**src/rtl/cpu_pkg.sv**
```systemverilog
// Shared types and constants for the Day-10 CRT instruction sequencer.
package cpu_pkg;

  typedef enum logic [1:0] {
    OP_NOOP = 2'b00,
    OP_ADDX = 2'b01,
    OP_HALT = 2'b10
  } opcode_e;

  typedef enum logic [1:0] {
    ST_IDLE = 2'b00,
    ST_RUN1 = 2'b01,
    ST_RUN2 = 2'b10,
    ST_DONE = 2'b11
  } state_e;

  localparam int CRT_W        = 40;
  localparam int CRT_H        = 6;
  localparam int FRAME_CYCLES = 240;
  localparam int SAMPLE_FIRST = 20;
  localparam int SAMPLE_STEP  = 40;
  localparam int CYC_W        = 8;

  // Any word with bit 15 set is a halt, regardless of bit 14.
  function automatic opcode_e decode_op(input logic [15:0] word);
    if (word[15]) begin
      return OP_HALT;
    end else if (word[14]) begin
      return OP_ADDX;
    end else begin
      return OP_NOOP;
    end
  endfunction

endpackage

```
**src/rtl/strength_acc.sv**
```systemverilog
// Signal-strength accumulator: adds cycle * X on the sampled cycles 20, 60, ..., 220.
module strength_acc
  import cpu_pkg::*;
#(
  parameter int XW = 8,
  parameter int SW = 24
) (
  input  logic                 clk,
  input  logic                 rst,
  input  logic                 clear,
  input  logic                 hs,
  input  logic [CYC_W-1:0]     cycle,
  input  logic signed [XW-1:0] x,
  output logic signed [SW-1:0] strength
);

  logic signed [SW-1:0] acc_d, acc_q;
  logic signed [SW-1:0] cyc_s, x_s, prod_s;
  logic                 sample_s;

  // Sample detection and the wrapping signed multiply-accumulate.
  always_comb begin
    sample_s = ((int'(cycle) % SAMPLE_STEP) == SAMPLE_FIRST);
    cyc_s    = SW'(cycle);
    x_s      = SW'(x);
    prod_s   = cyc_s * x_s;
    acc_d    = acc_q;
    if (clear) begin
      acc_d = '0;
    end else if (hs && sample_s) begin
      acc_d = acc_q + prod_s;
    end else begin
      acc_d = acc_q;
    end
  end

  // Accumulator register.
  always_ff @(posedge clk or negedge rst) begin
    if (!rst) begin
      acc_q <= '0;
    end else begin
      acc_q <= acc_d;
    end
  end

  assign strength = acc_q;

endmodule

```
**src/rtl/cpu_sequencer.sv**
```systemverilog
// Day-10 instruction sequencer: runs noop/addx/halt from the ROM, one CRT cycle
// per pixel handshake, tracking X, the beam position and the signal strength.
module cpu_sequencer
  import cpu_pkg::*;
#(
  parameter int ADDR_W = 8,
  parameter int XW     = 8,
  parameter int SW     = 24
) (
  input  logic                 clk,
  input  logic                 rst,
  input  logic                 start,
  output logic [ADDR_W-1:0]    imem_addr,
  input  logic [15:0]          imem_data,
  output logic                 pix_valid,
  input  logic                 crt_ready,
  output logic [5:0]           pix_col,
  output logic [2:0]           pix_row,
  output logic signed [XW-1:0] sprite_x,
  output logic signed [SW-1:0] strength,
  output logic                 busy,
  output logic                 done
);

  state_e               state_d, state_q;
  logic [ADDR_W-1:0]    pc_d, pc_q;
  logic [CYC_W-1:0]     cycle_d, cycle_q;
  logic signed [XW-1:0] x_d, x_q;
  logic [5:0]           col_d, col_q;
  logic [2:0]           row_d, row_q;

  opcode_e              op_s;
  logic signed [XW-1:0] imm_s;
  logic                 hs_s, clear_s, frame_end_s, pc_last_s;

  // Next-state, counters and handshake decode.
  always_comb begin
    op_s        = decode_op(imem_data);
    imm_s       = XW'($signed(imem_data[7:0]));
    pix_valid   = ((state_q == ST_RUN1) && (op_s != OP_HALT)) || (state_q == ST_RUN2);
    hs_s        = pix_valid & crt_ready;
    frame_end_s = (cycle_q == CYC_W'(FRAME_CYCLES));
    pc_last_s   = (pc_q == '1);

    state_d = state_q;
    pc_d    = pc_q;
    cycle_d = cycle_q;
    x_d     = x_q;
    col_d   = col_q;
    row_d   = row_q;
    clear_s = 1'b0;

    // Beam and cycle count advance on every accepted CRT cycle.
    if (hs_s) begin
      cycle_d = cycle_q + 1'b1;
      if (col_q == 6'(CRT_W - 1)) begin
        col_d = 6'd0;
        row_d = (row_q == 3'(CRT_H - 1)) ? 3'd0 : row_q + 3'd1;
      end else begin
        col_d = col_q + 6'd1;
      end
    end else begin
      cycle_d = cycle_q;
    end

    case (state_q)
      ST_IDLE, ST_DONE: begin
        if (start) begin
          state_d = ST_RUN1;
          pc_d    = '0;
          cycle_d = CYC_W'(1);
          x_d     = XW'(1);
          col_d   = 6'd0;
          row_d   = 3'd0;
          clear_s = 1'b1;
        end else begin
          state_d = state_q;
        end
      end
      ST_RUN1: begin
        if (op_s == OP_HALT) begin
          state_d = ST_DONE;
        end else if (hs_s) begin
          if (op_s == OP_ADDX) begin
            state_d = ST_RUN2;
          end else begin
            pc_d    = pc_q + 1'b1;
            state_d = pc_last_s ? ST_DONE : ST_RUN1;
          end
          // A full frame ends the run even in the middle of an addx.
          if (frame_end_s) begin
            state_d = ST_DONE;
          end else begin
            state_d = state_d;
          end
        end else begin
          state_d = ST_RUN1;
        end
      end
      ST_RUN2: begin
        if (hs_s) begin
          x_d     = x_q + imm_s;
          pc_d    = pc_q + 1'b1;
          state_d = (pc_last_s || frame_end_s) ? ST_DONE : ST_RUN1;
        end else begin
          state_d = ST_RUN2;
        end
      end
      default: begin
        state_d = ST_IDLE;
      end
    endcase
  end

  // Sequencer state and datapath registers.
  always_ff @(posedge clk or negedge rst) begin
    if (!rst) begin
      state_q <= ST_IDLE;
      pc_q    <= '0;
      cycle_q <= CYC_W'(1);
      x_q     <= XW'(1);
      col_q   <= 6'd0;
      row_q   <= 3'd0;
    end else begin
      state_q <= state_d;
      pc_q    <= pc_d;
      cycle_q <= cycle_d;
      x_q     <= x_d;
      col_q   <= col_d;
      row_q   <= row_d;
    end
  end

  strength_acc #(
    .XW(XW),
    .SW(SW)
  ) u_strength_acc (
    .clk     (clk),
    .rst     (rst),
    .clear   (clear_s),
    .hs      (hs_s),
    .cycle   (cycle_q),
    .x       (x_q),
    .strength(strength)
  );

  assign imem_addr = pc_q;
  assign pix_col   = col_q;
  assign pix_row   = row_q;
  assign sprite_x  = x_q;
  assign busy      = (state_q == ST_RUN1) || (state_q == ST_RUN2);
  assign done      = (state_q == ST_DONE);

endmodule

```
**config.mk**
```make
export PLATFORM = ihp-sg13g2
export DESIGN_NAME = cpu_sequencer
export DESIGN_NICKNAME = d
export VERILOG_FILES = /design/src/rtl/cpu_pkg.sv /design/src/rtl/strength_acc.sv /design/src/rtl/cpu_sequencer.sv
export SDC_FILE = /design/constraint.sdc
export NUM_CORES = 1
export LEC_CHECK = 0
export BUFFER_PORTS_ARGS = -buffer_cell sg13g2_buf_4
export CAP_MARGIN = 40
export CORE_AREA = 20 20 204 243
export CTS_BUF_LIST = sg13g2_buf_4 sg13g2_buf_8
export DETAILED_ROUTE_END_ITERATION = 16
export DIE_AREA = 0 0 224 263
export PLACE_DENSITY = 0.42
export SETUP_SLACK_MARGIN = 0.4
export SYNTH_ARGS = -nofsm -noshare
export SYNTH_HDL_FRONTEND = slang
export SYNTH_SLANG_ARGS = --single-unit
```
**constraint.sdc**
```tcl
create_clock -name clk -period 5.8 [get_ports clk]
set_input_delay 0.58 -clock clk [delete_from_list [all_inputs] [get_ports clk]]
set_output_delay 0.58 -clock clk [all_outputs]
set_load 0.02 [all_outputs]
```
Yosys cells after proc, flatten, opt, wreduce, memory -nomap -nowiden
Cells that the tools add are included.

word-level totals
  output and inout port bits = 52
  register bits after elaboration = 59
  bits of input ports = 20
  logic and storage cells = 79

cells by class
  bitwise gates (word level) = 1
  divide/modulo/power cells = 1
  eq/ne operators = 16
  reduce and logical (&&, ||, !) cells = 11
  $add $sub $neg = 6
  multiply operators = 1
  muxes and demuxes = 36

operators with widths
  operator                number
  $mux W8                 10
  $mux W24                2
  $eq A32 B6 Y1 const B   1
  $mod A9 B7 Y32 const B  1
  $add A24 B24 Y24        1
  $mux W6                 4
  $pmux W8 S3             1
  $mux W2                 9
  $mul A9 B8 Y17          1
  $add A8 B1 Y8 const B   2
  $eq A8 B8 Y1 const B    2
  $pmux W8 S2             1
  $mux W3                 5
  $add A8 B8 Y8           1
  $ne A2 B2 Y1 const B    4
  $add A6 B1 Y6 const B   1
  $eq A2 B2 Y1 const B    3
  $eq A6 B6 Y1 const B    1
  $pmux W2 S3             1
  $reduce_and A5 Y1       1
  $eq A2 B1 Y1 const B    2
  $ne A2 B1 Y1 const B    2
  $reduce_bool A2 Y1      2
  $add A3 B1 Y3 const B   1
  8 further kinds         13

Depth between registers and ports, before layout
Gate-level depths: netlist of the first run.

  depth in word-level cells = 9
  gate-level depth with buffers = 25
  mapped depth without buffers = 21

By module
A second synthesis of the first run with hierarchy kept.

second synthesis, totals
  cell total of the unflattened synthesis = 1055
  area total of the unflattened synthesis = 12789.0 um2

by module, submodules not included
  module         seq. area each (um2)  cells each  area an instance (um2)  times used
  strength_acc   1175.7                798         8969.7                  1
  cpu_sequencer  1714.6                257         3819.3                  1

Worst setup path before layout of the first run
Ideal clock, no wire load.

  kind = register -> register
  from = register x_q[3] (netlist: sprite_x[3])
  to = register u_strength_acc.acc_q[16] (netlist: u_strength_acc.strength[16])
  clock period less this slack = 3.529 ns
  library setup time = 0.128 ns
  cell stages (with the launch flop) = 25
  path buffers = 3
  required time = 5.672 ns
  slack = 2.271 ns
  arrival time = 3.401 ns
  cells stage by stage = dfrbpq_1 -> buf_4 -> nand2_2 -> xor2_1 -> xnor2_1 -> a21oi_1 -> a221oi_1 -> xnor2_1 -> a221oi_1 -> buf_2 -> a221oi_1 -> nor3_1 -> a21oi_1 -> xnor2_1 -> inv_1 -> a221oi_1 -> nor4_2 -> o21ai_1 -> a21oi_1 -> o21ai_1 -> a221oi_1 -> buf_4 -> mux2_1 -> xnor2_1 -> o21ai_1

on the way
  word-level cells in the longest chain between the ends = 4

RTL lines
  what                      RTL line              text
  start: declaration        cpu_sequencer.sv:28   logic signed [XW-1:0] x_d, x_q;
  start signal: assignment  cpu_sequencer.sv:121  x_q <= XW'(1);
  start signal: assignment  cpu_sequencer.sv:128  x_q <= x_d;
  $mul A9 B8 Y17            strength_acc.sv:26    prod_s = cyc_s * x_s;
  $add A24 B24 Y24          strength_acc.sv:31    acc_d = acc_q + prod_s;
  $mux W24                  strength_acc.sv:30    end else if (hs && sample_s) begin
  $mux W24                  strength_acc.sv:28    if (clear) begin
  end signal: assignment    strength_acc.sv:40    acc_q <= '0;
  end signal: assignment    strength_acc.sv:42    acc_q <= acc_d;
  end: declaration          strength_acc.sv:17    logic signed [SW-1:0] acc_d, acc_q;

Every way passes these cells. The select of a mux whose other input is x is not followed.
A chain may end at the register's enable or synchronous reset.

Worst setup path after layout of the first run
  from = register cycle_q[3]
  to = register u_strength_acc.acc_q[16] (netlist: u_strength_acc.strength[16])

on the way
  word-level cells in the longest chain between the ends = 4
  elaborated cells between the ends (all ways) = 8

RTL lines
  what                                                                    RTL line                                text
  start: declaration                                                      cpu_sequencer.sv:27                     logic [CYC_W-1:0] cycle_d, cycle_q;
  start signal: assignment                                                cpu_sequencer.sv:127                    cycle_q <= cycle_d;
  $mod A9 B7 Y32 / $mul A9 B8 Y17 (equally long branches)                 strength_acc.sv:23, strength_acc.sv:26
  $eq A32 B6 Y1 / $add A24 B24 Y24 (equally long branches)                strength_acc.sv:23, strength_acc.sv:31
  $logic_and A1 B1 Y1 / $mux W24 (equally long branches)                  strength_acc.sv:30
  $reduce_bool A2 Y1 (no source line) / $mux W24 (equally long branches)  --

Several ways; a longest one is shown, not always the timed one. The select of a mux whose other input is x is not followed.

==> impl.org, run 1 <==
** Global route
- Maximum number of pins on one net before global-route repair :: 17
- Global routing Metal4 resource utilization :: 0%
- The first global-routing pass estimated 40.97 mm of wire.
- The layer flagged by global routing as most heavily used is Metal2.
- Antenna violations before repair :: 0
- Grt Metal2 use :: 13.94%
- GR Metal3 Demand/Resource :: 10.00%
- Via count of the first global-routing pass :: 6709
- Grt ovf :: 0
- All-layer global routing usage :: 5.885%

** Clocking
- Depth of the CTS H-tree :: 4
- Longest Clk Path Bufs :: 2
- After clock tree synthesis, the flow added hold-fix buffers numbering 0.
- Count of buffers added by post-CTS timing repair for setup :: 0
- After clock tree synthesis, the clock-pin slew on the worst setup and hold paths is 0.03 ns.
- Number of gates resized after cts :: 0
- Clock tree from TritonCTS :: built
- Clock tree root buffer cell :: sg13g2_buf_8
- Number of clock sinks :: 59
- The clock reaches the later pin of the worst-skew pair after 0.23 ns.
- Inserted Clock Buffers :: 17

** Setup path
- Most used cell along the critical path :: sg13g2_o21ai_1
- On the worst path, the slowest cell contributes a delay of 0.28 ns.
- In this run the worst path has a maximum fanout of 8.
- STA classifies the critical path startpoint as a flip-flop.
- Required arrival time at the worst endpoint :: 5.91 ns
- Number of buffer and inverter instances along the worst setup path :: 4
- Kind of cell with the highest combined delay on the critical path :: compound AO/OA/AOI/OAI gates
- Data arrives at the worst endpoint at 4.66 ns.
- On the critical path, the stage with the largest delay is an instance of sg13g2_buf_1.
- Critical setup path kind :: flip-flop to flip-flop
- Stages on the worst setup path :: 25
- Category of the worst setup path capture point :: flip-flop
- Worst r2r path cells :: 25
- Worst R2R Setup Slack :: 1.25 ns

** Die
- Tap insertion was completed with 0 tapcells.
- 72 I/O pins were placed.
- In this run the standard cell core region covers 40310 µm².
- The floorplan step defined a die boundary enclosing 58910 µm².
- Row cnt :: 58
- For this configuration, the core starts out at a cell density of 29.74%.
- The die is 224 µm wide.
- Die Height :: 263 µm

** Timing
- Minimum clock period :: 4.549 ns
- The max-fanout violation count is 1.
- Timing would allow up to 219.8 MHz.
- Final worst path period share :: 78.43%
- Worst max-slew margin expressed relative to the limit :: 72.83%
- For the pin with the worst max-slew slack, the measured transition is 0.6813 ns.
- The final-report max-slew violation count was 0.
- Hold timing on the final database bottoms out at a slack of 0.2909 ns.
- The worst path meets setup with 1.251 ns of slack.
- Setup violations remaining at the end of the flow were counted as 0.
- Clock skew :: 0.01134 ns
- Setup total negative slack on the finished layout was measured at 0 ns.
- Setup repair after global routing left no endpoint under its margin.
- Count of final hold-check violations :: 0

** Cells and area
- Once layout is complete, the cells apart from fillers number 1080.
- With fillers left out, the area of the finished cells amounts to 13240 µm².
- Post-Route Utilization :: 32.85%
- The area growth from synthesis to layout is 10.48%.
- The number of antenna diodes in the final layout is 0.
- Post-layout nets :: 1097
- In the final layout, the share of cells above drive strength 1 is 8.981%.

** Power and ir drop
- Sw Share :: 25.23%
- Overall power consumption after layout is estimated at 1.186 mW.
- Part of the power in registers :: 50.6%
- Share of total power in combinational logic :: 19.4%
- Cell internal power was estimated by the tool at 0.8852 mW.
- The analysis attributes to cell leakage a power of 1727 nW.
- Power density relative to cell area :: 89.58 nW/µm²
- The worst-case IR drop observed on VDD is 1805 µV.
- Relative contribution of the clock network to total power :: 29.9%
- In this run the power spent charging and discharging nets is 0.2992 mW.

** Run status
- The flow ran to the end, but the final reports show violations.
- The checks that failed: fanout limit.

** Route
- Drt pass-1 iters :: 4
- Number of vias after detailed routing :: 6549
- Post-DR vias/cell :: 6.064
- Dividing the detail-routed wire length by the instance count gives 23.75 µm.
- The count of nets left with antenna violations once routing finished came out at 0.
- The first routing iteration left 162 violations.
- For this block, the routed nets add up to 25.65 mm of wire.
- After detailed routing, the number of remaining DRC violations is 0.

** Placed design
- At the placement stage, the worst setup path has a slack of 1.235 ns.
- Detailed Place HPWL :: 20.46 mm
- Port bufs :: 65
- After detailed placement, the total cell area comes to 12810 µm².
- Routability-driven placement finished with a final weighted congestion of 0.5011.
- After detailed placement, the design holds a cell count of 1058.

** Logic synthesis
- After Yosys synthesis, and, or, nand and nor cells account for 34.00% of the synthesized area.
- Summing every instance area after synthesis gives 11990 µm².
- XOR/XNOR Fraction of Synth Area :: 13.93%
- In this run, distinct cell masters in the synthesized netlist total 35.
- By count the netlist is led by sg13g2_nand2_1, sg13g2_o21ai_1, sg13g2_nor2_1.
- Cell with the most instances after synthesis :: sg13g2_nand2_1
- After synthesis the netlist holds a flip-flop and latch count of 59.
- Cell type with the largest total area after synthesis :: sg13g2_dfrbpq_1
- Mux cell area share after synthesis :: 1.968%
- Synthesis produced a netlist with a net count of 1015.
- Of the post-synthesis cell area, the dominant cell type holds 24.12%.
- The most used flip-flop cell after synthesis is sg13g2_dfrbpq_1.
- Instance count of the mapped netlist :: 995
- For this run, the number of Yosys warnings is 1.
- Sequential-to-total area share from yosys stat :: 24.12%
- Synthesized area per cell :: 12.05 µm²
- Dominant cells by area after synthesis :: sg13g2_dfrbpq_1, sg13g2_xnor2_1, sg13g2_o21ai_1
- Main combinational cell family by area after synthesis :: simple AND/OR/NAND/NOR gates
- The synthesized netlist devotes 19.02% of its cell area to compound gates.

** Job
- Across the run, the number of max-cap violations was 0.

** Min path
- The path class of the tightest hold or removal check is flip-flop to flip-flop.
- Counting instances, the worst hold path has a depth of 1.
-- area by class of cell --
cell class	instances	area, µm²
timing repair buffer	128	1401
clock buffer	17	401.0
multi-input combinational	823	8261
inverter	48	261.3
sequential	59	2890
clock inverter	5	27.22
fill	2818	27060
-- logic make-up after synthesis --
kind of cell | after synthesis
simple gates | 465
compound gates | 230
xor+xnor | 115
buf+inv | 113
flops | 59
mux | 13
-- power by group through the flow --
stage          combinational (mW)  sequential, mW  clock, mW
5_1_grt                     0.258           0.604      0.389
4_1_cts                     0.235           0.601      0.370
3_5_place_dp                0.235           0.606          0
6_report                    0.231           0.601      0.355
3_3_place_gp                0.233           0.608          0
2_1_floorplan               0.165           0.600          0
-- registers in the layout (all words and copies together), names as in the netlist --
register                 flops
u_strength_acc.strength     24
cycle_q                      8
imem_addr                    8
sprite_x                     8
pix_col                      6
pix_row                      3
state_q                      2
-- layer usage --
| layer | wire (µm) | share of wire, % |
|---|---|---|
| Metal4 | 141 | 0.55 |
| Metal5 | 0 | 0 |
| Metal2 | 13480 | 53 |
| Metal3 | 12030 | 47 |
-- placed cells by master (no fill, tap or decap), types with 9 or more instances in the layout --
cell	instances
sg13g2_nand3_1	34
sg13g2_a21oi_1	63
sg13g2_a21o_1	17
sg13g2_o21ai_1	115
sg13g2_and2_1	37
sg13g2_or2_1	22
sg13g2_a221oi_1	18
sg13g2_buf_4	65
sg13g2_nor3_1	26
sg13g2_xor2_1	31
sg13g2_nor4_1	9
sg13g2_nor2b_1	19
sg13g2_nor2_1	90
sg13g2_mux2_1	13
sg13g2_buf_8	17
sg13g2_buf_1	63
sg13g2_xnor2_1	84
sg13g2_dfrbpq_1	59
sg13g2_inv_1	53
sg13g2_nand2b_1	35
sg13g2_and3_1	9
sg13g2_nand2_1	138
sg13g2_a22oi_1	16
-- final timing paths --
kind,from,end
max,cycle_q[3]$_DFF_PN0_,u_strength_acc.strength[16]$_DFFE_PN0P_
min,u_strength_acc.strength[0]$_DFFE_PN0P_,u_strength_acc.strength[0]$_DFFE_PN0P_
max reg2reg,cycle_q[3]$_DFF_PN0_,u_strength_acc.strength[16]$_DFFE_PN0P_
min reg2reg,u_strength_acc.strength[0]$_DFFE_PN0P_,u_strength_acc.strength[0]$_DFFE_PN0P_
max in group asynchronous,rst,u_strength_acc.strength[7]$_DFFE_PN0P_
min in group asynchronous,rst,imem_addr[1]$_DFFE_PN0P_
Power figures use the tool's default switching activity.
==> run 2: changes to the inputs <==
- clock period: 5.8 -> 4.2 ns (I/O delays scaled with it)
==> impl.org, run 2 (synthesis results as in run 1) <==
** Run status
- The flow ran to the end, but the final reports show violations.
- The final reports fail on fanout limit.

** Die
- 72 I/O pins were placed.
- Initial cell density of the core :: 29.74%
- In this run the horizontal extent of the chip is 224 µm.
- The total area inside the core boundary comes to 40310 µm².
- Row cnt :: 58
- The die covers 58910 µm².
- The flow inserted 0 tap cells.
- The die is 263 µm tall.

** Setup path
- Worst r2r path cells :: 24
- Data arrives at the worst endpoint at 3.85 ns.
- The critical path starts at cycle_q[2]$_DFF_PN0_.
- Critical setup path kind :: flip-flop to flip-flop
- Category of the worst setup path capture point :: flip-flop
- Maximum net fanout on the critical path :: 8
- STA classifies the critical path startpoint as a flip-flop.
- The worst register-to-register path has a setup slack of 0.45 ns.
- For the worst setup path, the data required time is 4.30 ns.
- In this run the critical register-to-register path is launched from cycle_q[2]$_DFF_PN0_.

** Route
- Highest layer used for signal routing :: Metal4
- Number of vias after detailed routing :: 6871
- Number of violations reported at the end of detailed-routing iteration 0 :: 275
- Dividing the detail-routed wire length by the instance count gives 22.74 µm.
- In the detailed route, the total length drawn on Metal4 is 408 µm.
- In the final routing, the length of wire on Metal2 measures 14.55 mm.
- Remaining routing DRC violations :: 0
- After detailed routing, the number of vias per cell comes to 5.793.
- Summed over all nets, wire length on Metal3 after detailed routing comes to 12.01 mm.
- The count of nets left with antenna violations once routing finished came out at 0.
- The routed design has 26.97 mm of wire.
- Drt pass-1 iters :: 4

** Cells and area
- Highest-count cells in the layout ignoring fill and taps :: sg13g2_nand2_1, sg13g2_buf_1, sg13g2_o21ai_1
- 0 antenna diodes ended up in the layout.
- Area growth syn-to-layout :: 19.36%
- After filler insertion, the fill cell instance count of the layout stands at 2772.
- The register with the most flip-flops in the layout has 24 of them.
- In the final design database the tool counted 1203 nets.
- Cells with a size suffix above 1 make up 14.25% of the layout.
- Leaving out fill and tap cells, the most frequent cell in the layout is sg13g2_nand2_1.

** Clocking
- Clock tree root buffer cell :: sg13g2_buf_8
- Clock-pin slew was measured on the worst setup and hold paths at 0.03 ns.
- Counting the buffers created by CTS gives 17.
- The clock passes through at most 2 buffers.
- Depth of the CTS H-tree :: 4
- Clock latency reported for the late side of the worst-skew pair :: 0.23 ns
- TritonCTS built the clock tree.
- Number of clock sinks :: 59
- After clock tree synthesis, the flow added hold-fix buffers numbering 0.

** Global route
- The number of antenna violations at the first check in global routing is 0.
- Maximum number of pins on one net before global-route repair :: 17
- Global-route wire length before repair :: 41.84 mm
- The number of global-route vias before repair came to 6680.
- All-layer global routing usage :: 6.027%
- For this run the aggregate overflow at the end of global routing stands at 0.

** Timing
- Based on the critical path, the design can be clocked at up to 266.4 MHz.
- Tightest Pin Transition :: 0.3253 ns
- The max-fanout violation count came to 1.
- On the final layout, the worst clock skew is 0.007872 ns.
- Final worst path period share :: 89.38%
- Across all hold checks on the routed design, the worst slack comes to 0.2928 ns.
- Total of endpoints with negative setup slack in the final report :: 0
- Setup repair after global routing missed its margin :: true
- The worst pin sits at a relative slew slack of 87.03%.
- Max Slew Vio Count :: 0
- Setup Total Neg Slack :: 0 ns
- For the finished layout, the period the worst path requires is 3.754 ns.
- The final hold violation count was 0.

** Job
- Max-cap violations in this run came to 0.

** Power and ir drop
- Summed over all cells, the static leakage comes to 1675 nW.
- Maximum vdd drop :: 2648 µV
- For this design the ratio of total power to cell area is 116.8 nW/µm².

** Placed design
- Port bufs :: 65
- Detailed placement finished with a half-perimeter wire length of 20.96 mm.
- Routability-driven placement finished with a final weighted congestion of 0.5030.

** Min path
- Start point of the worst min-delay path :: u_strength_acc.strength[0]$_DFFE_PN0P_
- Along the worst hold path, the cell count comes to 1.
- The worst hold path belongs to the class flip-flop to flip-flop.
[run 2: changes by cell type in the layout (fill, tap and decap cells not counted), sizes merged]
| cell | delta |
|---|---|
| buf | +106 |
[run 2: critical path: stages (launching register included)]
cell             delay [ns]
sg13g2_dfrbpq_2        0.25
sg13g2_and2_2          0.15
sg13g2_xor2_1          0.12
sg13g2_xnor2_1         0.19
sg13g2_xnor2_1         0.18
sg13g2_xnor2_1         0.13
sg13g2_xnor2_1         0.18
sg13g2_buf_2           0.14
sg13g2_xnor2_1         0.14
sg13g2_nor2_1          0.09
sg13g2_or2_1           0.13
sg13g2_nor4_2          0.15
sg13g2_o21ai_1         0.11
sg13g2_o21ai_1         0.17
sg13g2_a221oi_1        0.13
sg13g2_nor4_2          0.20
sg13g2_o21ai_1         0.18
sg13g2_a21oi_2         0.11
sg13g2_o21ai_1         0.12
sg13g2_a221oi_1        0.17
sg13g2_buf_2           0.14
sg13g2_buf_1           0.09
sg13g2_mux2_1          0.16
sg13g2_xnor2_1         0.09
sg13g2_o21ai_1         0.10
[run 2: layout make-up]
| cell class | instances | area [µm²] | area share (%) |
|---|---|---|---|
| Clock buffer | 17 | 401.0 | 2.803 |
| Clock inverter | 5 | 27.22 | 0.1902 |
| Inverter | 48 | 264.9 | 1.852 |
| Multi-Input combinational cell | 823 | 8372 | 58.52 |
| Sequential cell | 59 | 2912 | 20.36 |
| Timing Repair Buffer | 234 | 2330 | 16.28 |
[run 2: final timing paths]
kind	endpoint
min in group asynchronous	imem_addr[6]$_DFFE_PN0P_
min reg2reg	u_strength_acc.strength[0]$_DFFE_PN0P_
min	u_strength_acc.strength[0]$_DFFE_PN0P_
max reg2reg	u_strength_acc.strength[16]$_DFFE_PN0P_
max in group asynchronous	u_strength_acc.strength[4]$_DFFE_PN0P_
max	u_strength_acc.strength[16]$_DFFE_PN0P_
[run 2: timing repair]
action / 4_1_cts / 5_1_grt
pin swaps: 26 / 59
setup endpoints to repair: 9 / 11
resized for setup: 13 / 54
setup buffers: 40 / 47
[run 2: metal layers]
| layer | vias up | GRT usage [%] |
|---|---|---|
| Metal3 | 78 | 9.822 |
| Metal5 | - | 0 |
| Metal1 | 3774 | - |
| Metal2 | 3019 | 14.83 |
| Metal4 | 0 | 0 |
[run 2: report_power, final]
part	internal, mW	switching, mW
clock network	0.298	0.196
registers	0.802	0.0311
logic	0.143	0.199
[run 2: metrics by stage]
step	power (mW)	instance area, µm²	instances	setup WS [ns]	utilization (%)
2_1_floorplan	1.056	11990	995	0.6713	-
3_3_place_gp	1.169	13000	1077	0.1885	32.25
3_5_place_dp	1.169	13000	1077	0.1432	32.25
4_1_cts	1.682	13770	1139	0.4071	34.17
5_1_grt	1.754	14310	1186	0.05888	35.50
6_report	1.671	14310	1186	0.4459	35.50
==> run 3: changes to the inputs <==
- CORE_AREA: 20 20 204 243 -> 20 20 161 192
- DIE_AREA: 0 0 224 263 -> 0 0 181 212
- PLACE_DENSITY: 0.42 -> 0.67
==> impl.org, run 3 (synthesis results as in run 1) <==
** Clocking
- Clock tree from TritonCTS :: built
- The tree built by TritonCTS fans out to 59 sinks.
- TritonCTS created 17 clock buffers.
- CTS built an H-tree with a depth of 4.
- In this run the clock root is driven by a sg13g2_buf_8.
- Clock-pin slew was measured on the worst setup and hold paths at 0.03 ns.
- In this run the deepest clock path goes through 2 buffers.
- Clock latency reported for the late side of the worst-skew pair :: 0.22 ns

** Timing
- The tightest hold path in the finished design has a slack of 0.2995 ns.
- Final worst-path setup slack :: 0.2223 ns
- Total of endpoints with negative setup slack in the final report :: 0
- Clock skew :: 0.006718 ns
- The final hold violation count was 0.
- After routing, the total negative slack on setup checks comes to 0 ns.
- The final-report max-slew violation count was 0.
- The max-fanout violation count is 1.
- Setup repair after global routing missed its margin :: true
- Tightest Pin Transition :: 0.3988 ns
- Minimum clock period :: 3.978 ns
- In this run the tightest slew margin relative to its limit is 84.10%.
- Max Freq :: 251.4 MHz
- After layout, the worst path uses 94.71% of the clock period.

** Die
- Die Height :: 212 µm
- Number of tap cells inserted :: 0
- Ports placed on the boundary :: 72
- The die covers 38370 µm².
- The floorplan has 44 rows.
- In this run the standard cell core region covers 23390 µm².
- The die is 181 µm wide.
- Initial cell density of the core :: 51.24%

** Min path
- Class of the tightest hold or removal check :: flip-flop to flip-flop

** Setup path
- Data on the critical path arrives at its endpoint at 4.08 ns.
- Maximum net fanout on the critical path :: 7
- In this design, the critical path's most frequently occurring cell is sg13g2_buf_1.
- Category of the worst setup path capture point :: flip-flop
- The most critical setup path has its startpoint at sprite_x[3]$_DFFE_PN0P_.
- Kind of start point of the critical path :: flip-flop
- End point of the critical path :: u_strength_acc.strength[7]$_DFFE_PN0P_
- Highest cell delay on the worst timing path :: 0.24 ns
- The setup check on the worst reg-to-reg path leaves a slack of 0.22 ns.
- Worst flop-to-flop path startpoint :: sprite_x[3]$_DFFE_PN0P_
- In this run the critical register-to-register path is captured at u_strength_acc.strength[7]$_DFFE_PN0P_.
- Worst r2r path cells :: 42
- The critical path in this run is classified as flip-flop to flip-flop.
- The slowest stage of the critical path belongs to the cell sg13g2_dfrbpq_2.
- Data on the critical path is required at its endpoint by 4.30 ns.

** Route
- Total Wirelength :: 25.93 mm
- In the routed design, unresolved DRC markers number 0.
- ANT nets after route :: 0
- The detailed router finished its first iteration with 420 violations.
- Post-DR vias/cell :: 5.987
- Dividing the detail-routed wire length by the instance count gives 20.86 µm.
- Before antenna repair, the detailed router went through 4 iterations.
- For this block, the via count after detailed routing is 7442.

** Cells and area
- Area growth syn-to-layout :: 23.83%
- Once layout is done, the placed cells without fillers occupy 14840 µm².
- In the final design database the tool counted 1260 nets.
- Max FFs per register :: 24
- Ratio of cells with drive above 1 in the final layout :: 14.96%
- After filler insertion, the fill cell instance count of the layout stands at 1296.
- The number of antenna diodes in the final layout is 0.
- After the flow finishes, the layout carries non-filler instances totaling 1243.
- In the layout the commonest cells are sg13g2_buf_1, sg13g2_nand2_1, sg13g2_o21ai_1.
- At the end of the flow the core is filled with cells to 63.45%.
- The library cell used most frequently in the layout, excluding fill and tap cells, is sg13g2_buf_1.

** Power and ir drop
- Maximum vdd drop :: 3222 µV
- Dividing total power by cell area gives a power density of 111.9 nW/µm².
- Design Power :: 1.660 mW
- For this design the static power due to leakage is 614.5 nW.

** Global route
- The number of global-route vias before repair was 6785.
- Grt ovf :: 0
- Global-route wire length before repair :: 40.10 mm
- The number of antenna violations at the first check in global routing is 0.
- All-layer global routing usage :: 8.688%
- Maximum number of pins on one net before global-route repair :: 17

** Placed design
- DP Worst Slack :: 0.1216 ns
- Post-Place Cells :: 1071
- Once placement finished, the instance area stood at 12920 µm².
- Detailed placement finished with a half-perimeter wire length of 18.32 mm.
- Routability-driven placement finished with a final weighted congestion of 0.5169.
- Input and output buffers added on the ports amount to 65.

** Run status
- The flow ran to the end, but the final reports show violations.
- The final reports fail on fanout limit.

** Job
- Max capacitance violation total :: 0
run 3: cell types whose count changed in the layout (fill, tap and decap cells not counted), moves of 3 or more:
cell / before / now
sg13g2_buf_4: 69 / 73
sg13g2_buf_8: 22 / 26
sg13g2_nor3_1: 23 / 26
sg13g2_nor3_2: 6 / 3
sg13g2_buf_1: 133 / 181
run 3: how the worst min path moves through the flow:
| stage | start | end | slack, ns | cells after the start |
|---|---|---|---|---|
| floorplan | u_strength_acc.strength[11]$_DFFE_PN0P_ | u_strength_acc.strength[11]$_DFFE_PN0P_ | 0.33 | 2 |
| global placement | u_strength_acc.strength[11]$_DFFE_PN0P_ | u_strength_acc.strength[11]$_DFFE_PN0P_ | 0.29 | 2 |
| detailed placement | u_strength_acc.strength[11]$_DFFE_PN0P_ | u_strength_acc.strength[11]$_DFFE_PN0P_ | 0.29 | 2 |
| CTS | u_strength_acc.strength[11]$_DFFE_PN0P_ | u_strength_acc.strength[11]$_DFFE_PN0P_ | 0.30 | 2 |
| global route | u_strength_acc.strength[11]$_DFFE_PN0P_ | u_strength_acc.strength[11]$_DFFE_PN0P_ | 0.32 | 2 |
| finish | imem_addr[6]$_DFFE_PN0P_ | imem_addr[6]$_DFFE_PN0P_ | 0.30 | 1 |
run 3: what timing repair did:
| item | CTS | global route |
|---|---|---|
| setup endpoints to repair | 9 | 15 |
| pin swaps | 23 | 79 |
| cloned | 0 | 0 |
| hold buffers | 0 | 0 |
| resized for setup | 17 | 78 |
| setup buffers | 76 | 74 |
run 3: area by class of cell:
type                       count  area (µm²)  area share [%]
multi-input combinational    823        8397           56.58
sequential                    59        2912           19.62
inverter                      48       264.9           1.785
timing repair buffer         291        2840           19.13
clock inverter                 5       27.22          0.1834
clock buffer                  17       401.0           2.702
run 3: power by group:
group	internal (mW)	switching (mW)	total, mW
Sequential	0.803	0.0272	0.830
Combinational	0.157	0.197	0.355
Clock	0.297	0.178	0.475
run 3: per-layer routing:
layer / vias to the layer above / global-route usage (%) / wire length [µm]
Metal5: - / 0 / 0
Metal4: 0 / 0.4246 / 1377
Metal3: 230 / 12.69 / 10230
Metal2: 3316 / 22.93 / 14330
Metal1: 3896 / - / -
run 3: worst max-delay path, delay by kind of cell (launching register included):
family	cells	cell delay [ns]
flops	1	0.24
simple gates	3	0.28
compound gates	4	0.47
xor+xnor	6	0.84
buf+inv	29	2.02
